Note: the PDK is modified. The flow below ran on IHP SG13G2 with a modified .lib file, in which the cells' delays, pin capacitances and power were randomly rescaled. The results are therefore not those of the original IHP SG13G2. The other PDK files (.lef, .gds, wire RC) are unchanged.

===== config.mk =====
export PLATFORM = ihp-sg13g2
export DESIGN_NAME = adc_spi_sampler
export DESIGN_NICKNAME = d
export VERILOG_FILES = /design/src/rtl/adc_spi_sampler.sv
export SDC_FILE = /design/constraint.sdc
export NUM_CORES = 1
export LEC_CHECK = 0
export BUFFER_PORTS_ARGS = -buffer_cell sg13g2_buf_2
export CAP_MARGIN = 20
export CORE_MARGIN = 30
export CORE_UTILIZATION = 40
export DETAILED_ROUTE_END_ITERATION = 7
export GPL_TIMING_DRIVEN = 0
export HOLD_SLACK_MARGIN = 0.1
export LIB_FILES = /design/modified/sg13g2_stdcell_typ_1p20V_25C.lib
export PLACE_DENSITY_LB_ADDON = 0.05
export SYNTH_ARGS = -nofsm -noshare
export SYNTH_HDL_FRONTEND = slang
export SYNTH_SLANG_ARGS = --single-unit
export TNS_END_PERCENT = 50

===== constraint.sdc =====
create_clock -name clk -period 1.5 [get_ports clk]
set_clock_uncertainty 0.2 [all_clocks]
set_input_delay 0.15 -clock clk [delete_from_list [all_inputs] [get_ports clk]]
set_output_delay 0.15 -clock clk [all_outputs]
set_load 0.005 [all_outputs]

===== src/rtl/adc_spi_sampler.sv =====
// SPI ADC front end: clocks one conversion frame per sample period out of the ADC
// and queues the captured codes in a show-ahead FIFO for the CNN sample input.
module adc_spi_sampler #(
   parameter int ADC_WIDTH     = 12,
   parameter int FRAME_BITS    = 16,
   parameter int SCLK_DIV      = 2,
   parameter int SAMPLE_PERIOD = 100,
   parameter int FIFO_DEPTH    = 8
) (
   input  logic                             clk,
   input  logic                             rst,
   input  logic                             enable,
   output logic                             adc_cs_n,
   output logic                             adc_sclk,
   input  logic                             adc_miso,
   input  logic                             sampler_ready_out,
   output logic                             sampler_valid_out,
   output logic [ADC_WIDTH-1:0]             sampler_data_out,
   output logic [$clog2(FIFO_DEPTH+1)-1:0]  fifo_level,
   output logic                             overflow,
   input  logic                             clear_overflow
);

   localparam int LW = $clog2(FIFO_DEPTH + 1);
   localparam int PW = (FIFO_DEPTH > 1) ? $clog2(FIFO_DEPTH) : 1;
   localparam int TW = (SAMPLE_PERIOD > 1) ? $clog2(SAMPLE_PERIOD) : 1;
   localparam int CW = (SCLK_DIV > 1) ? $clog2(SCLK_DIV) : 1;
   localparam int BW = (FRAME_BITS > 1) ? $clog2(FRAME_BITS) : 1;

   if (SAMPLE_PERIOD < 2 * SCLK_DIV * (FRAME_BITS + 1) + 2) begin : g_bad_period
      $error("adc_spi_sampler: SAMPLE_PERIOD too short for one SPI frame");
   end
   if (FRAME_BITS < ADC_WIDTH || SCLK_DIV < 1) begin : g_bad_frame
      $error("adc_spi_sampler: FRAME_BITS must cover ADC_WIDTH and SCLK_DIV must be >= 1");
   end
   if (FIFO_DEPTH < 2 || (FIFO_DEPTH & (FIFO_DEPTH - 1)) != 0) begin : g_bad_depth
      $error("adc_spi_sampler: FIFO_DEPTH must be a power of 2, at least 2");
   end

   typedef enum logic [1:0] {IDLE, SETUP, SHIFT, DONE} state_t;

   state_t                 state;
   logic [TW-1:0]          timer;
   logic [CW-1:0]          div_cnt;
   logic [BW-1:0]          bit_cnt;
   logic [ADC_WIDTH-1:0]   shreg;
   logic [ADC_WIDTH-1:0]   mem [FIFO_DEPTH];
   logic [PW-1:0]          wr_ptr;
   logic [PW-1:0]          rd_ptr;
   logic                   push;
   logic                   pop;
   logic                   drop;
   logic                   wr_en;

   always_ff @(posedge clk or posedge rst) begin
      if (rst) begin
         timer <= '0;
      end else if (!enable || timer == TW'(SAMPLE_PERIOD - 1)) begin
         timer <= '0;
      end else begin
         timer <= timer + TW'(1);
      end
   end

   // Only the last ADC_WIDTH bits of the frame are kept, so a narrow shift register suffices.
   always_ff @(posedge clk or posedge rst) begin
      if (rst) begin
         state    <= IDLE;
         adc_cs_n <= 1'b1;
         adc_sclk <= 1'b0;
         div_cnt  <= '0;
         bit_cnt  <= '0;
         shreg    <= '0;
      end else begin
         case (state)
            IDLE: begin
               if (enable && timer == '0) begin
                  adc_cs_n <= 1'b0;
                  div_cnt  <= '0;
                  state    <= SETUP;
               end
            end
            SETUP: begin
               if (div_cnt == CW'(SCLK_DIV - 1)) begin
                  div_cnt  <= '0;
                  bit_cnt  <= '0;
                  adc_sclk <= 1'b1;
                  shreg    <= {shreg[ADC_WIDTH-2:0], adc_miso};
                  state    <= SHIFT;
               end else begin
                  div_cnt <= div_cnt + CW'(1);
               end
            end
            SHIFT: begin
               if (div_cnt == CW'(SCLK_DIV - 1)) begin
                  div_cnt <= '0;
                  if (adc_sclk) begin
                     adc_sclk <= 1'b0;
                  end else if (bit_cnt == BW'(FRAME_BITS - 1)) begin
                     adc_cs_n <= 1'b1;
                     state    <= DONE;
                  end else begin
                     adc_sclk <= 1'b1;
                     shreg    <= {shreg[ADC_WIDTH-2:0], adc_miso};
                     bit_cnt  <= bit_cnt + BW'(1);
                  end
               end else begin
                  div_cnt <= div_cnt + CW'(1);
               end
            end
            default: begin
               state <= IDLE;
            end
         endcase
      end
   end

   assign push              = (state == DONE);
   assign sampler_valid_out = (fifo_level != '0);
   assign pop               = sampler_valid_out && sampler_ready_out;
   assign drop              = push && (fifo_level == LW'(FIFO_DEPTH)) && !pop;
   assign wr_en             = push && !drop;
   assign sampler_data_out  = sampler_valid_out ? mem[rd_ptr] : '0;

   always_ff @(posedge clk) begin
      if (wr_en) begin
         mem[wr_ptr] <= shreg;
      end
   end

   // A drop in the same cycle as clear_overflow must leave the flag set.
   always_ff @(posedge clk or posedge rst) begin
      if (rst) begin
         wr_ptr     <= '0;
         rd_ptr     <= '0;
         fifo_level <= '0;
         overflow   <= 1'b0;
      end else begin
         if (wr_en) begin
            wr_ptr <= wr_ptr + PW'(1);
         end
         if (pop) begin
            rd_ptr <= rd_ptr + PW'(1);
         end
         case ({wr_en, pop})
            2'b10:   fifo_level <= fifo_level + LW'(1);
            2'b01:   fifo_level <= fifo_level - LW'(1);
            default: fifo_level <= fifo_level;
         endcase
         if (drop) begin
            overflow <= 1'b1;
         end else if (clear_overflow) begin
            overflow <= 1'b0;
         end
      end
   end

endmodule


===== ihp-sg13g2_excerpts/config.mk =====
# From ihp-sg13g2/config.mk (excerpt)
# The design's config.mk overrides what is set with ?=.
export DONT_USE_CELLS += \
sg13g2_lgcp_1 \
sg13g2_sighold \
sg13g2_slgcp_1 \
sg13g2_dfrbp_2
export IO_PLACER_V ?= Metal2
export IO_PLACER_H ?= Metal3
export MIN_ROUTING_LAYER    ?= Metal2
export MAX_ROUTING_LAYER    ?= Metal5

===== ihp-sg13g2_excerpts/tech.lef =====
# From ihp-sg13g2/lef/sg13g2_tech.lef (excerpt)
LAYER Metal2
  TYPE ROUTING ;
  DIRECTION VERTICAL ;
  PITCH 0.48 ;
  WIDTH 0.20 ;
END Metal2
LAYER Metal3
  TYPE ROUTING ;
  DIRECTION HORIZONTAL ;
  PITCH 0.42 ;
  WIDTH 0.20 ;
END Metal3
LAYER Metal4
  TYPE ROUTING ;
  DIRECTION VERTICAL ;
  PITCH 0.48 ;
  WIDTH 0.20 ;
END Metal4
LAYER Metal5
  TYPE ROUTING ;
  DIRECTION HORIZONTAL ;
  PITCH 0.42 ;
  WIDTH 0.20 ;
END Metal5
# From ihp-sg13g2/lef/sg13g2_stdcell.lef (excerpt)
SITE CoreSite
  CLASS CORE ;
  SIZE 0.48 BY 3.78 ;
END CoreSite

===== ihp-sg13g2_excerpts/setRC.tcl =====
# From ihp-sg13g2/setRC.tcl (excerpt)
# Resistance in kohm and capacitance in pF, per um of wire. Final timing uses extracted values instead.
set_layer_rc -layer Metal2 -resistance 2.53519E-03 -capacitance 1.69121E-04
set_layer_rc -layer Metal3 -resistance 1.54329E-03 -capacitance 1.82832E-04
set_layer_rc -layer Metal4 -resistance 6.31424E-04 -capacitance 1.66454E-04
set_layer_rc -layer Metal5 -resistance 6.84051E-04 -capacitance 8.57431E-05
set_wire_rc -signal -resistance 2.07259E-03 -capacitance 1.73072E-04
set_wire_rc -clock -resistance 2.48603E-03 -capacitance 1.44812E-04

===== ihp-sg13g2_excerpts/modified/cells.lib =====
/* modified .lib: these are not the original PDK's values */
/* An excerpt, not the whole library; the values are the modified ones that the flow read. It holds,
   for a selection of cell families, the type with the most total area after synthesis of the first
   run. It also covers part of the worst setup path after synthesis of the first run. Delay tables
   are given for some arcs of that path, cut to the rows and columns near its slews and loads. Where
   several tables fit an arc's edges, the slowest sets its delay; tables that set no delay on this
   path are left out. The other tables are samples, cut to their first index points. Everything else
   is left out. */
/* /design/modified/sg13g2_stdcell_typ_1p20V_25C.lib (modified) */
library (sg13g2_stdcell_typ_1p20V_25C) {
  delay_model : table_lookup;
  capacitive_load_unit (1,pf);
  leakage_power_unit : "1pW";
  time_unit : "1ns";
  voltage_unit : "1V";
  input_threshold_pct_fall : 50;
  input_threshold_pct_rise : 50;
  nom_voltage : 1.2;
  output_threshold_pct_fall : 50;
  output_threshold_pct_rise : 50;
  slew_lower_threshold_pct_fall : 20;
  slew_lower_threshold_pct_rise : 20;
  slew_upper_threshold_pct_fall : 80;
  slew_upper_threshold_pct_rise : 80;
  power_lut_template (POWER_7x7ds1) {
    variable_1 : input_transition_time;
    variable_2 : total_output_net_capacitance;
  }
  lu_table_template (TIMING_DELAY_7x7ds1) {
    variable_1 : input_net_transition;
    variable_2 : total_output_net_capacitance;
  }
  power_lut_template (passive_POWER_7x1ds1) {
    variable_1 : input_transition_time;
  }
  cell (sg13g2_a21oi_2) {
    area : 14.5152;
    pin (Y) {
      direction : "output";
      function : "!((A1*A2)+B1)";
      max_capacitance : 0.6;
      timing () {
        related_pin : "A2";
        timing_sense : negative_unate;
        timing_type : combinational;
        cell_rise (TIMING_DELAY_7x7ds1) {
          index_1 ("0.0186, 0.0966");
          index_2 ("0.001, 0.0468, 0.078");
          values ( \
            "0.0611945, 0.222868, 0.331264", \
            "0.0942583, 0.262627, 0.371176" \
          );
        }
      }
    }
    pin (A1) {
      direction : "input";
      capacitance : 0.00470856;
      rise_capacitance : 0.00466407;
      fall_capacitance : 0.00475305;
    }
    pin (A2) {
      direction : "input";
      capacitance : 0.00492503;
      rise_capacitance : 0.0049988;
      fall_capacitance : 0.00485125;
    }
    pin (B1) {
      direction : "input";
      capacitance : 0.00456849;
      rise_capacitance : 0.00468314;
      fall_capacitance : 0.00445383;
    }
  }
  cell (sg13g2_a22oi_1) {
    area : 10.8486;
    cell_leakage_power : 84.7077;
    pin (Y) {
      direction : "output";
      function : "!((A1*A2)+(B1*B2))";
      max_capacitance : 0.3;
    }
    pin (A1) {
      direction : "input";
      capacitance : 0.00251392;
      rise_capacitance : 0.00249526;
      fall_capacitance : 0.00253259;
    }
    pin (A2) {
      direction : "input";
      capacitance : 0.00250751;
      rise_capacitance : 0.00254912;
      fall_capacitance : 0.00246591;
    }
    pin (B1) {
      direction : "input";
      capacitance : 0.00246067;
      rise_capacitance : 0.00257179;
      fall_capacitance : 0.00234957;
    }
    pin (B2) {
      direction : "input";
      capacitance : 0.00244247;
      rise_capacitance : 0.00249382;
      fall_capacitance : 0.00239112;
    }
  }
  cell (sg13g2_and2_1) {
    area : 9.072;
    cell_leakage_power : 83.9421;
    pin (X) {
      direction : "output";
      function : "(A*B)";
      max_capacitance : 0.3;
    }
    pin (A) {
      direction : "input";
      capacitance : 0.00244086;
      rise_capacitance : 0.0024426;
      fall_capacitance : 0.00243911;
    }
    pin (B) {
      direction : "input";
      capacitance : 0.00243468;
      rise_capacitance : 0.00248592;
      fall_capacitance : 0.00238343;
    }
  }
  cell (sg13g2_and4_1) {
    area : 14.5152;
    pin (X) {
      direction : "output";
      function : "(A*B*C*D)";
      max_capacitance : 0.3;
      timing () {
        related_pin : "D";
        timing_sense : positive_unate;
        timing_type : combinational;
        cell_rise (TIMING_DELAY_7x7ds1) {
          index_1 ("0.0186, 0.0966");
          index_2 ("0.001, 0.0234");
          values ( \
            "0.208107, 0.331547", \
            "0.249752, 0.373764" \
          );
        }
      }
    }
    pin (A) {
      direction : "input";
      capacitance : 0.00227498;
      rise_capacitance : 0.00226214;
      fall_capacitance : 0.00228781;
    }
    pin (B) {
      direction : "input";
      capacitance : 0.00239596;
      rise_capacitance : 0.00242905;
      fall_capacitance : 0.00236286;
    }
    pin (C) {
      direction : "input";
      capacitance : 0.00239154;
      rise_capacitance : 0.00243357;
      fall_capacitance : 0.00234951;
    }
    pin (D) {
      direction : "input";
      capacitance : 0.00239918;
      rise_capacitance : 0.00245028;
      fall_capacitance : 0.00234808;
    }
  }
  cell (sg13g2_buf_16) {
    area : 45.36;
    pin (X) {
      direction : "output";
      function : "A";
      max_capacitance : 4.8;
      timing () {
        related_pin : "A";
        timing_sense : positive_unate;
        timing_type : combinational;
        cell_rise (TIMING_DELAY_7x7ds1) {
          index_1 ("0.0186, 0.0966");
          index_2 ("0.001, 0.3744, 0.624");
          values ( \
            "0.0901111, 0.209207, 0.280145", \
            "0.150712, 0.271729, 0.342518" \
          );
        }
      }
    }
    pin (A) {
      direction : "input";
      capacitance : 0.0124464;
      rise_capacitance : 0.0126551;
      fall_capacitance : 0.0122377;
    }
  }
  cell (sg13g2_buf_8) {
    area : 23.5872;
    cell_leakage_power : 457.175;
    pin (X) {
      direction : "output";
      function : "A";
      max_capacitance : 2.4;
      internal_power () {
        related_pin : "A";
        rise_power (POWER_7x7ds1) {
          index_1 ("0.0186, 0.0966, 0.174");
          index_2 ("0.001, 0.1872, 0.312");
          values ( \
            "0.0446563, 0.0497635, 0.0500219", \
            "0.0437766, 0.0473106, 0.0485326", \
            "0.0443263, 0.046571, 0.04685" \
          );
        }
      }
    }
    pin (A) {
      direction : "input";
      capacitance : 0.00625302;
      rise_capacitance : 0.00635746;
      fall_capacitance : 0.00614859;
    }
  }
  cell (sg13g2_dfrbpq_1) {
    area : 48.9888;
    cell_leakage_power : 234.837;
    pin (Q) {
      direction : "output";
      function : "IQ";
      max_capacitance : 0.3;
      timing () {
        related_pin : "CLK";
        timing_sense : non_unate;
        timing_type : rising_edge;
        cell_fall (TIMING_DELAY_7x7ds1) {
          index_1 ("0.0186, 0.0966");
          index_2 ("0.001, 0.0234");
          values ( \
            "0.155828, 0.211209", \
            "0.193813, 0.249322" \
          );
        }
      }
    }
    pin (CLK) {
      direction : "input";
      capacitance : 0.0026035;
      rise_capacitance : 0.00279119;
      fall_capacitance : 0.00238453;
      internal_power () {
        rise_power (passive_POWER_7x1ds1) {
          index_1 ("0.0186, 0.0966, 0.174");
          values ( \
            "0.0129248, 0.0124728, 0.0125037" \
          );
        }
      }
    }
    pin (D) {
      direction : "input";
      capacitance : 0.00133444;
      rise_capacitance : 0.00132496;
      fall_capacitance : 0.00134394;
    }
    pin (RESET_B) {
      direction : "input";
      capacitance : 0.00478146;
      rise_capacitance : 0.00479079;
      fall_capacitance : 0.00477368;
    }
    ff (IQ,IQN) {
      clear : "RESET_B'";
      clocked_on : "CLK";
      next_state : "D";
    }
  }
  cell (sg13g2_inv_1) {
    area : 5.4432;
    cell_leakage_power : 44.7323;
    pin (Y) {
      direction : "output";
      function : "!(A)";
      max_capacitance : 0.3;
      timing () {
        related_pin : "A";
        timing_sense : negative_unate;
        timing_type : combinational;
        cell_rise (TIMING_DELAY_7x7ds1) {
          index_1 ("0.0186, 0.0966, 0.174");
          index_2 ("0.001, 0.0234, 0.039");
          values ( \
            "0.0203591, 0.0840479, 0.126856", \
            "0.0394351, 0.126105, 0.170619", \
            "0.0489647, 0.15942, 0.209125" \
          );
        }
      }
    }
    pin (A) {
      direction : "input";
      capacitance : 0.00229396;
      rise_capacitance : 0.00233536;
      fall_capacitance : 0.00225257;
    }
  }
  cell (sg13g2_mux2_1) {
    area : 18.144;
    cell_leakage_power : 197.071;
    pin (X) {
      direction : "output";
      function : "(!S*A0)+(S*A1)";
      max_capacitance : 0.3;
      timing () {
        related_pin : "S";
        timing_sense : negative_unate;
        timing_type : combinational;
        when : "(A0 * !A1)";
        cell_fall (TIMING_DELAY_7x7ds1) {
          index_1 ("0.0186, 0.0966");
          index_2 ("0.001, 0.0234");
          values ( \
            "0.135835, 0.20059", \
            "0.168552, 0.233237" \
          );
        }
      }
      internal_power () {
        related_pin : "S";
        rise_power (POWER_7x7ds1) {
          index_1 ("0.0186, 0.0966, 0.174");
          index_2 ("0.001, 0.0234, 0.039");
          values ( \
            "0.00989368, 0.0103085, 0.0103385", \
            "0.00979412, 0.0101879, 0.0102516", \
            "0.00976011, 0.0100768, 0.0101439" \
          );
        }
      }
    }
    pin (A0) {
      direction : "input";
      capacitance : 0.00230786;
      rise_capacitance : 0.0023431;
      fall_capacitance : 0.00227261;
    }
    pin (A1) {
      direction : "input";
      capacitance : 0.00239423;
      rise_capacitance : 0.00242933;
      fall_capacitance : 0.00235913;
    }
    pin (S) {
      direction : "input";
      capacitance : 0.00419176;
      rise_capacitance : 0.00423017;
      fall_capacitance : 0.00415334;
    }
  }
  cell (sg13g2_nand4_1) {
    area : 10.8864;
    cell_leakage_power : 49.4488;
    pin (Y) {
      direction : "output";
      function : "!(A*B*C*D)";
      max_capacitance : 0.3;
      timing () {
        related_pin : "A";
        timing_sense : negative_unate;
        timing_type : combinational;
        cell_rise (TIMING_DELAY_7x7ds1) {
          index_1 ("0.0186, 0.0966, 0.174");
          index_2 ("0.001, 0.0234");
          values ( \
            "0.0267093, 0.0889374", \
            "0.0514748, 0.131318", \
            "0.0637702, 0.165114" \
          );
        }
      }
    }
    pin (A) {
      direction : "input";
      capacitance : 0.0022394;
      rise_capacitance : 0.00226393;
      fall_capacitance : 0.00221487;
    }
    pin (B) {
      direction : "input";
      capacitance : 0.00234807;
      rise_capacitance : 0.00242344;
      fall_capacitance : 0.00227268;
    }
    pin (C) {
      direction : "input";
      capacitance : 0.00236267;
      rise_capacitance : 0.00244797;
      fall_capacitance : 0.00227738;
    }
    pin (D) {
      direction : "input";
      capacitance : 0.00233949;
      rise_capacitance : 0.00243459;
      fall_capacitance : 0.00224439;
    }
  }
  cell (sg13g2_nor2_1) {
    area : 7.2576;
    cell_leakage_power : 48.9249;
    pin (Y) {
      direction : "output";
      function : "!(A+B)";
      max_capacitance : 0.3;
    }
    pin (A) {
      direction : "input";
      capacitance : 0.00206766;
      rise_capacitance : 0.00204828;
      fall_capacitance : 0.00208704;
    }
    pin (B) {
      direction : "input";
      capacitance : 0.00198496;
      rise_capacitance : 0.00203508;
      fall_capacitance : 0.00193483;
    }
  }
  cell (sg13g2_nor2b_2) {
    area : 12.7008;
    pin (Y) {
      direction : "output";
      function : "!(A+!B_N)";
      max_capacitance : 0.6;
      timing () {
        related_pin : "B_N";
        timing_sense : positive_unate;
        timing_type : combinational;
        cell_fall (TIMING_DELAY_7x7ds1) {
          index_1 ("0.0186, 0.0966");
          index_2 ("0.001, 0.0468");
          values ( \
            "0.0896635, 0.166115", \
            "0.136755, 0.21455" \
          );
        }
      }
    }
    pin (A) {
      direction : "input";
      capacitance : 0.00385672;
      rise_capacitance : 0.00396303;
      fall_capacitance : 0.00375042;
    }
    pin (B_N) {
      direction : "input";
      capacitance : 0.00182272;
      rise_capacitance : 0.00185301;
      fall_capacitance : 0.00179243;
    }
  }
  cell (sg13g2_o21ai_1) {
    area : 9.072;
    cell_leakage_power : 50.656;
    pin (Y) {
      direction : "output";
      function : "!((A1+A2)*B1)";
      max_capacitance : 0.3;
      timing () {
        related_pin : "A1";
        timing_sense : negative_unate;
        timing_type : combinational;
        cell_rise (TIMING_DELAY_7x7ds1) {
          index_1 ("0.0186, 0.0966");
          index_2 ("0.001, 0.0234");
          values ( \
            "0.0922413, 0.308605", \
            "0.131581, 0.353324" \
          );
        }
      }
    }
    pin (A1) {
      direction : "input";
      capacitance : 0.00276467;
      rise_capacitance : 0.00284063;
      fall_capacitance : 0.00268871;
    }
    pin (A2) {
      direction : "input";
      capacitance : 0.00273929;
      rise_capacitance : 0.00289258;
      fall_capacitance : 0.002586;
    }
    pin (B1) {
      direction : "input";
      capacitance : 0.0026319;
      rise_capacitance : 0.00270569;
      fall_capacitance : 0.0025581;
    }
  }
  cell (sg13g2_or4_1) {
    area : 14.5152;
    cell_leakage_power : 85.6352;
    pin (X) {
      direction : "output";
      function : "(A+B+C+D)";
      max_capacitance : 0.3;
      timing () {
        related_pin : "A";
        timing_sense : positive_unate;
        timing_type : combinational;
        cell_rise (TIMING_DELAY_7x7ds1) {
          index_1 ("0.0186, 0.0966");
          index_2 ("0.001, 0.0234, 0.039");
          values ( \
            "0.0736295, 0.149538, 0.1977", \
            "0.120587, 0.196329, 0.244507" \
          );
        }
      }
    }
    pin (A) {
      direction : "input";
      capacitance : 0.00251021;
      rise_capacitance : 0.00252299;
      fall_capacitance : 0.00249744;
    }
    pin (B) {
      direction : "input";
      capacitance : 0.00242224;
      rise_capacitance : 0.00245628;
      fall_capacitance : 0.0023882;
    }
    pin (C) {
      direction : "input";
      capacitance : 0.00239046;
      rise_capacitance : 0.00243991;
      fall_capacitance : 0.00234102;
    }
    pin (D) {
      direction : "input";
      capacitance : 0.00231082;
      rise_capacitance : 0.00241197;
      fall_capacitance : 0.00220967;
    }
  }
  cell (sg13g2_tiehi) {
    area : 7.2576;
    cell_leakage_power : 27.2911;
    pin (L_HI) {
      direction : "output";
      function : "1";
    }
  }
  cell (sg13g2_xnor2_1) {
    area : 14.5152;
    cell_leakage_power : 144.128;
    pin (Y) {
      direction : "output";
      function : "!(A^B)";
      max_capacitance : 0.3;
      timing () {
        related_pin : "A";
        timing_sense : non_unate;
        timing_type : combinational;
        cell_rise (TIMING_DELAY_7x7ds1) {
          index_1 ("0.0186, 0.0966, 0.174");
          index_2 ("0.001, 0.0234");
          values ( \
            "0.0543961, 0.186415", \
            "0.0819378, 0.218583", \
            "0.0990472, 0.246367" \
          );
        }
      }
    }
    pin (A) {
      direction : "input";
      capacitance : 0.00421634;
      rise_capacitance : 0.00424124;
      fall_capacitance : 0.00419145;
    }
    pin (B) {
      direction : "input";
      capacitance : 0.00381623;
      rise_capacitance : 0.00383221;
      fall_capacitance : 0.00380026;
    }
  }
}

# results with the modified .lib
# == Cells and area after synthesis of the first run, for the excerpt's cell types ==
# synth_cell_usage
lib_cell,count,area_um2
dfrbpq_1,135,6613.5
mux2_1,109,1977.7
buf_8,12,283.0
buf_16,6,272.2
a22oi_1,15,162.7
xnor2_1,11,159.7
inv_1,23,125.2
nand4_1,11,119.8
o21ai_1,11,99.8
nor2_1,11,79.8
and2_1,7,63.5
and4_1,3,43.5
or4_1,2,29.0
a21oi_2,1,14.5
nor2b_2,1,12.7
tiehi,1,7.3
types not in the excerpt (20),121,1825.3
total,480,11889.2

# == Worst setup path after synthesis of the first run, arc by arc ==
# Ideal clock, no wire load.
# synth_launch
path_type,register -> register
launch_clock_arrival_ns,0.0000
# synth_path_arcs
lib_cell,arc,edge_in_out,in_slew_ns,fanout,output_load_pF,arc_delay_ns,t_out_ns
dfrbpq_1,CLK -> Q,rise -> fall,0.0000,2,0.0112,0.1718,0.1718
buf_8,A -> X,fall -> fall,0.0440,6,0.0137,0.1282,0.3001
nor2b_2,B_N -> Y,fall -> fall,0.0349,2,0.0071,0.1097,0.4097
a21oi_2,A2 -> Y,fall -> rise,0.0374,2,0.0088,0.0970,0.5068
buf_8,A -> X,rise -> rise,0.0798,10,0.0258,0.1535,0.6602
and4_1,D -> X,rise -> rise,0.0468,1,0.0064,0.2527,0.9129
buf_8,A -> X,rise -> rise,0.0776,3,0.0211,0.1488,1.0618
buf_16,A -> X,rise -> rise,0.0431,10,0.0423,0.1224,1.1842
mux2_1,S -> X,rise -> fall,0.0411,1,0.0013,0.1463,1.3304
# synth_path_end
t_arrival_ns,1.3304
required_time_ns,1.1763
slack_ns,-0.1541

# results with the modified .lib
==> summary.log, run 1 <==
qor: sta.grt_setup_unrepaired yes
qor: sta.max_slew.worst_pin.slew 0.425 ns
qor: clock_network.num_cts_buffers 49
qor: final_layout.num_antenna_cells 0
qor: drt.vias_per_inst 5.83
qor: placed_design.io_buffer_count 24
qor: critical_path.crit_path_end_kind primary output
qor: yosys.netlist_area 11900 sq um
qor: power.vdd_ir_drop_max 9390 uV
qor: final_layout.layout-area-overhead-vs-synth 36.2%
qor: grt.grt_pass1_vias 4696
qor: clock_network.cts_buffer_depth 3
qor: floorplanning.io_pins 26
qor: drt.post-route-drc-count 0
qor: yosys.post_synth_and_or_nand_nor_area_fraction 6.73%
qor: drt.via_count 4319
qor: job.max_cap_viol_count 0
qor: yosys.synthDominantAreaCellType dfrbpq_1
qor: sta.final_min_period_over_clock_period 155%
qor: drt.post_detailed_route_count_of_antenna_violating_nets 0
qor: yosys.synth_comb_area_leader multiplexers
qor: yosys.synth-seq-area-share 55.6%
qor: drt.routed_wirelength 23300 um
qor: clock_network.clock-root-buffer buf_8
qor: yosys.yosys.area_share.xor_xnor 1.71%
qor: power.power.density 841 nW/um^2
qor: power.leakage 489 nW
qor: grt.initial_antenna_violation_count 0
qor: critical_path.timing.critical_path.from_type flop
qor: floorplanning.num_rows 45
qor: placed_design.detailed_place_hpwl 15700 um
qor: critical_path.worst_path_class_setup flop to primary output
qor: worst_hold_path.hold_path_class flop to flop
qor: yosys.netlist.area_leader.share 55.6%
qor: yosys.dominantRegCellSynth dfrbpq_1
qor: grt.grt_start_max_net_pins 17
qor: yosys.synth.area.top_cells dfrbpq_1, mux2_1, mux4_1
qor: final_layout.layout.nets 741
qor: sta.holdWs 0.105 ns
qor: grt.global_route.overflow_total 0
qor: sta.maxSlewHeadroom 83.0%
qor: drt.drt_first_iter_violations 234
qor: critical_path.arrival 1.98 ns
qor: sta.setup_viol 133
qor: status.run_status complete, but fails checks
qor: sta.final.min_clock_period 2.33 ns
qor: drt.detail_route.wl_per_cell 31.4 um
qor: yosys.yosysWarnings 1
qor: drt.first_pass_detailed_route_iteration_total 4
qor: critical_path.worstPathRequired 1.15 ns
qor: clock_network.cts.clk_slew.worst_paths 0.04 ns
qor: placed_design.detailedPlace.worstSlack -1.65 ns
qor: floorplanning.coreArea 29200 sq um
qor: yosys.synth.ff_latch_count 135
qor: floorplanning.die-height 232 um
qor: floorplanning.die-area 54000 sq um
qor: floorplanning.floorplan.die.width 232 um
qor: clock_network.clk-insertion-delay-late 0.59 ns
qor: status.failing_checks fanout limit, setup timing
qor: clock_network.htree_num_levels 5
qor: floorplanning.tap_cell_count 0
qor: sta.max_clock_freq 429 MHz
qor: final_layout.drive_gt1_share 23.5%
qor: placed_design.routabilityCongestion 0.473
qor: sta.timing_hold_violations_final 0
qor: critical_path.r2r_setup_slack -0.75 ns
qor: floorplanning.floorplan.initialDensity 40.7%
qor: yosys.muxShareOfSynthArea 24.3%
qor: yosys.synth_compound_area_share 2.97%
qor: grt.groute.usage.overall 5.89%
qor: clock_network.cts_tree done
qor: critical_path.cp_max_fo 3
qor: yosys.synthesis.instances 480
qor: sta.slew_viol_final 0
qor: final_layout.num-fill-cells 1515
qor: yosys.synth.distinct_cells 36
qor: grt.grt_pass1_wl 35300 um
qor: sta.drv_fanout 1
qor: clock_network.numClockSinks 135
qor: sta.setup_slack -0.831 ns
qor: yosys.synth_area_per_cell 24.8 sq um
## cell type report
cell class	count	area (sq um)	share of cell area, %
sequential	135	6630	40.9
multi-input combinational	264	4270	26.4
timing repair buffer	121	2020	12.5
clock buffer	57	1610	9.96
buffer	45	836	5.16
tie	96	697	4.30
inverter	23	127	0.784
## synth_stat cells, types with 12 or more instances
library cell	count
mux4_1	24
nand2_1	15
inv_1	23
buf_8	12
buf_1	20
a22oi_1	15
dfrbpq_1	135
buf_2	15
mux2_1	109
## final timing paths
path | cells after the start | from | end
min | 1 | rd_ptr[2]$_DFFE_PP0P_ | rd_ptr[2]$_DFFE_PP0P_
max in group asynchronous | 5 | rst | timer[4]$_DFF_PP0_
max | 8 | fifo_level[1]$_DFFE_PP0P_ | sampler_data_out[11]
min reg2reg | 1 | rd_ptr[2]$_DFFE_PP0P_ | rd_ptr[2]$_DFFE_PP0P_
max reg2reg | 12 | fifo_level[1]$_DFFE_PP0P_ | mem[5][2]$_DFFE_PP_
min in group asynchronous | 4 | rst | shreg[10]$_DFFE_PP0P_
## cell families after synthesis
group / Yosys count
compound gates: 34
xor+xnor: 14
buf+inv: 80
flops: 135
mux: 133
other cells: 1
simple gates: 83
## critical path, stage by stage (launching register included)
cell and delay [ns]:
dfrbpq_2 0.20, buf_16 0.12, or4_1 0.25, and2_2 0.20, buf_1 0.14, buf_8 0.14
a22oi_1 0.16, inv_1 0.06, buf_2 0.13
## metal layers
metal / track usage [%] / wire [um] / vias to the layer above
Metal1: - / - / 2268
Metal2: 14.6 / 12800 / 1976
Metal3: 9.32 / 10100 / 75
Metal4: 0.201 / 438 / 0
Metal5: 0 / 0 / -
## stage by stage
step | utilization [%] | std cells | power, mW | TNS (ns) | cell area, sq um
3_5_place_dp | 44.9 | 641 | 7.85 | -131.66 | 13100
2_1_floorplan | - | 575 | 7.32 | -3.84 | 12600
5_1_grt | 55.4 | 741 | 14.0 | -77.24 | 16200
3_3_place_gp | 43.8 | 599 | 7.71 | -34.32 | 12800
4_1_cts | 55.0 | 743 | 13.7 | -70.17 | 16100
6_report | 55.4 | 741 | 13.6 | -69.28 | 16200
## repair_timing
item,in CTS,in global routing
setup endpoints to repair,138,132
hold endpoints to repair,21,6
hold buffers,7,2
gates resized for setup,140,20
pin swaps,17,11
setup buffers,50,10
## layout by cell type, fill, tap and decap left out, types with 4 or more instances in the layout
cell type / n
dfrbpq_2: 8
nand4_1: 11
buf_4: 9
a22oi_1: 15
mux4_1: 24
nor2b_2: 4
nor2_1: 10
nand3_1: 11
and2_1: 6
nand2_1: 15
o21ai_1: 11
buf_8: 74
dfrbpq_1: 127
buf_1: 62
inv_1: 22
buf_16: 38
mux2_1: 109
dlygate4sd3_1: 8
nand3b_1: 4
tiehi: 96
xnor2_1: 11
buf_2: 32
## power by group
part | internal [mW] | total [mW] | switching (mW)
logic | 1.75 | 2.51 | 0.757
registers | 5.82 | 5.90 | 0.0826
clock network | 4.04 | 5.21 | 1.17
total | 11.6 | 13.6 | 2.01
## flip-flops by register name (all words and copies together), names as in the netlist
name / cells
adc_cs_n: 1
adc_sclk: 1
bit_cnt: 4
div_cnt: 1
fifo_level: 4
mem: 96
overflow: 1
rd_ptr: 3
shreg: 12
state: 2
timer: 7
wr_ptr: 3
Note: power is estimated with default switching activity, not from simulation.
==> run 2: changes to the inputs <==
==> constraint.sdc (replaced) <==
create_clock -name clk -period 2.9 [get_ports clk]
set_clock_uncertainty 0.2 [all_clocks]
set_input_delay 0.29 -clock clk [delete_from_list [all_inputs] [get_ports clk]]
set_output_delay 0.29 -clock clk [all_outputs]
set_load 0.005 [all_outputs]
# results with the modified .lib
==> summary.log, run 2 (synthesis gave the netlist of run 1 again) <==
qor: status.run_status complete, but fails checks [unchanged]
qor: status.failing_checks fanout limit [was fanout limit, setup timing]
qor: sta.maxSlewHeadroom 77.4% [was 83.0%]
qor: final_layout.layout-area-overhead-vs-synth 26.3% [was 36.2%]
qor: sta.grt_setup_unrepaired no [was yes]
qor: grt.use_metal3 8.76% [was 9.32%]
qor: critical_path.critical_path.reg2reg.endpoint mem[5][2]$_DFFE_PP_ [unchanged]
qor: clock_network.clk-insertion-delay-late 0.58 ns [was 0.59 ns]
qor: grt.grt_pass1_wl 32200 um [was 35300 um]
qor: drt.detail_route.wl_per_cell 30.5 um [was 31.4 um]
qor: final_layout.num-fill-cells 1570 [was 1515]
qor: critical_path.arrival 2.24 ns [was 1.98 ns]
qor: final_layout.final_common_cell dfrbpq_1 [unchanged]
qor: clock_network.cts_tree done [unchanged]
qor: sta.max_slew.worst_pin.slew 0.566 ns [was 0.425 ns]
qor: clock_network.cts.clk_slew.worst_paths 0.04 ns [about the same]
qor: drt.via_count 4051 [was 4319]
qor: critical_path.critical_path.slowest_cell or4_1 [unchanged]
qor: drt.routed_wirelength 21500 um [was 23300 um]
qor: critical_path.cp_max_fo 8 [was 3]
qor: worst_hold_path.hold_path_class flop to flop [unchanged]
qor: drt.post_detailed_route_count_of_antenna_violating_nets 0 [unchanged]
qor: placed_design.io_buffer_count 24 [unchanged]
qor: floorplanning.die-height 232 um [unchanged]
qor: sta.max_clock_freq 367 MHz
qor: grt.global_route.overflow_total 0 [unchanged]
qor: floorplanning.io_pins 26 [unchanged]
qor: drt.vias_per_inst 5.74 [was 5.83]
qor: sta.setup_viol 0 [was 133]
qor: critical_path.crit_buf_inv 7 [was 5]
qor: final_layout.top_register mem [unchanged]
qor: sta.final_min_period_over_clock_period 94.0%
qor: grt.grt_util_metal2 13.0% [was 14.6%]
qor: grt.grt_util_metal4 0.297% [was 0.201%]
qor: critical_path.r2r_setup_slack 0.31 ns [was -0.75 ns]
qor: grt.initial_antenna_violation_count 0 [unchanged]
qor: final_layout.final_cell_mix dfrbpq_1, mux2_1, tiehi, buf_8, buf_1 [unchanged]
qor: worst_hold_path.hold-path-cell-count 2 [was 1]
qor: worst_hold_path.holdCritStartpoint bit_cnt[3]$_DFFE_PP0P_ [was rd_ptr[2]$_DFFE_PP0P_]
qor: worst_hold_path.hold-path-endpoint bit_cnt[3]$_DFFE_PP0P_ [was rd_ptr[2]$_DFFE_PP0P_]
qor: clock_network.cts_buffer_depth 3 [unchanged]
qor: clock_network.numClockSinks 135 [unchanged]
qor: floorplanning.num_rows 45 [unchanged]
qor: drt.first_pass_detailed_route_iteration_total 4 [unchanged]
qor: sta.final.min_clock_period 2.73 ns
qor: grt.grt_start_max_net_pins 17 [unchanged]
qor: sta.setup_slack 0.174 ns [was -0.831 ns]
qor: drt.post-route-drc-count 0 [unchanged]
qor: sta.holdWs 0.0981 ns [was 0.105 ns]
qor: sta.timing_hold_violations_final 0 [unchanged]
qor: drt.drt_first_iter_violations 171 [was 234]
qor: clock_network.htree_num_levels 5 [unchanged]
qor: critical_path.critical_path.cell_chain buf_16, buf_2, or4_1, buf_4, nor2b_2, buf_8, buf_8, a22oi_1, inv_1, buf_2 [was buf_16, or4_1, and2_2, buf_1, buf_8, a22oi_1, inv_1, buf_2]
qor: power.power.density 453 nW/um^2 [was 841 nW/um^2]
qor: critical_path.worst_path_class_setup flop to primary output [unchanged]
qor: critical_path.worst_r2r_startpoint state[0]$_DFFE_PP0P_ [was fifo_level[1]$_DFFE_PP0P_]
qor: placed_design.detailedPlace.worstSlack -0.266 ns [was -1.65 ns]
qor: critical_path.ff2ff_path_depth 11 [was 12]
qor: critical_path.timing.critical_path.from_type flop [unchanged]
qor: final_layout.layout.nets 707 [was 741]
qor: grt.grt_pass1_vias 4382 [was 4696]
qor: power.power 6.80 mW [was 13.6 mW]
qor: floorplanning.floorplan.die.width 232 um [unchanged]
qor: floorplanning.coreArea 29200 sq um [unchanged]
qor: grt.busiest_layer Metal2 [unchanged]
qor: critical_path.crit_path_end_kind primary output [unchanged]
qor: placed_design.detailed_place_hpwl 15500 um [was 15700 um]
qor: floorplanning.tap_cell_count 0 [unchanged]
qor: clock_network.num_cts_buffers 49 [unchanged]
qor: power.vdd_ir_drop_max 5000 uV [was 9390 uV]
qor: floorplanning.die-area 54000 sq um [unchanged]
qor: sta.drv_fanout 1 [unchanged]
qor: final_layout.drive_gt1_share 19.5% [was 23.5%]
qor: clock_network.clock-root-buffer buf_8 [unchanged]
qor: sta.slew_viol_final 0 [unchanged]
qor: job.max_cap_viol_count 0 [unchanged]
qor: grt.groute.usage.overall 5.40% [was 5.89%]
qor: floorplanning.floorplan.initialDensity 40.7% [unchanged]
qor: power.leakage 505 nW [was 489 nW]
qor: critical_path.largest_delay_contributor_family_on_the_critical_path buffers and inverters [unchanged]
qor: final_layout.num_antenna_cells 0 [unchanged]
qor: sta.setup_tns 0 ns [was -69.28 ns]
qor: placed_design.routabilityCongestion 0.478 [was 0.473]
qor: critical_path.cpPeakStageDelay 0.22 ns [was 0.25 ns]
qor: final_layout.flip_flop_count_of_the_largest_register_after_layout 96 [unchanged]
qor: critical_path.worstPathRequired 2.41 ns [was 1.15 ns]
qor: final_layout.reg.largest.list mem (96), shreg (12), timer (7) [unchanged]
==> run 2: cell types whose count changed in the layout (fill, tap and decap cells not counted), sizes merged <==
| cell | change |
|---|---|
| buf | -35 |
==> run 2: metrics by stage <==
| stage | cell area [sq um] | instances | utilization (%) |
|---|---|---|---|
| 6_report | 15000 | 706 | 51.4 |
| 3_3_place_gp | 12800 | 599 | 43.8 |
| 5_1_grt | 15000 | 706 | 51.4 |
| 4_1_cts | 14900 | 706 | 51.1 |
| 3_5_place_dp | 13100 | 641 | 44.8 |
| 2_1_floorplan | 12600 | 575 | - |
==> run 2: how the worst max path moves through the flow <==
stage	from	endpoint	slack (ns)	depth (start not counted)
after floorplan	sampler_ready_out	mem[5][3]$_DFFE_PP_	1.23	8
after global placement	rd_ptr[1]$_DFFE_PP0P_	sampler_data_out[11]	0.71	6
after detailed placement	rd_ptr[0]$_DFFE_PP0P_	sampler_data_out[11]	-0.27	8
after CTS	rd_ptr[0]$_DFFE_PP0P_	sampler_data_out[2]	0.01	8
after global routing	fifo_level[1]$_DFFE_PP0P_	sampler_data_out[11]	0.004	10
final	fifo_level[1]$_DFFE_PP0P_	sampler_data_out[11]	0.17	10
==> run 2: area by class of cell <==
type / instances / area, sq um / share of cell area (%)
clock buffer: 56 / 1610 / 10.7
sequential: 135 / 6610 / 44.1
buffer: 57 / 920 / 6.13
tie: 96 / 697 / 4.64
multi-input combinational: 264 / 4250 / 28.3
timing repair buffer: 75 / 797 / 5.31
inverter: 23 / 125 / 0.834
==> run 2: timing repair <==
action / in CTS / in global routing
setup endpoints to repair: 27 / 27
setup buffers: 1 / 0
hold buffers: 8 / 0
endpoints found under the hold margin: 20 / 0
gates resized for setup: 24 / 10
pin swaps: 2 / 1
==> run 2: worst register-to-register path, stage by stage (launching register included) <==
cell and delay, ns:
dfrbpq_1 0.18, buf_8 0.11, buf_1 0.23, nand2_2 0.13, a21oi_2 0.16, buf_8 0.18, buf_1 0.24, and4_1 0.34
buf_8 0.16, buf_16 0.12, buf_4 0.23, mux2_1 0.19
==> run 2: report_power, final <==
part / switching [mW] / total (mW) / internal [mW]
registers: 0.0179 / 3.02 / 3.00
clock network: 0.597 / 2.68 / 2.09
logic: 0.349 / 1.09 / 0.743
total: 0.964 / 6.80 / 5.83
==> run 2: per-layer routing <==
metal   up-vias  wire length (um)
Metal5        -                 0
Metal4        0               573
Metal3       44              9550
Metal2     1819             11400
Metal1     2188                 -
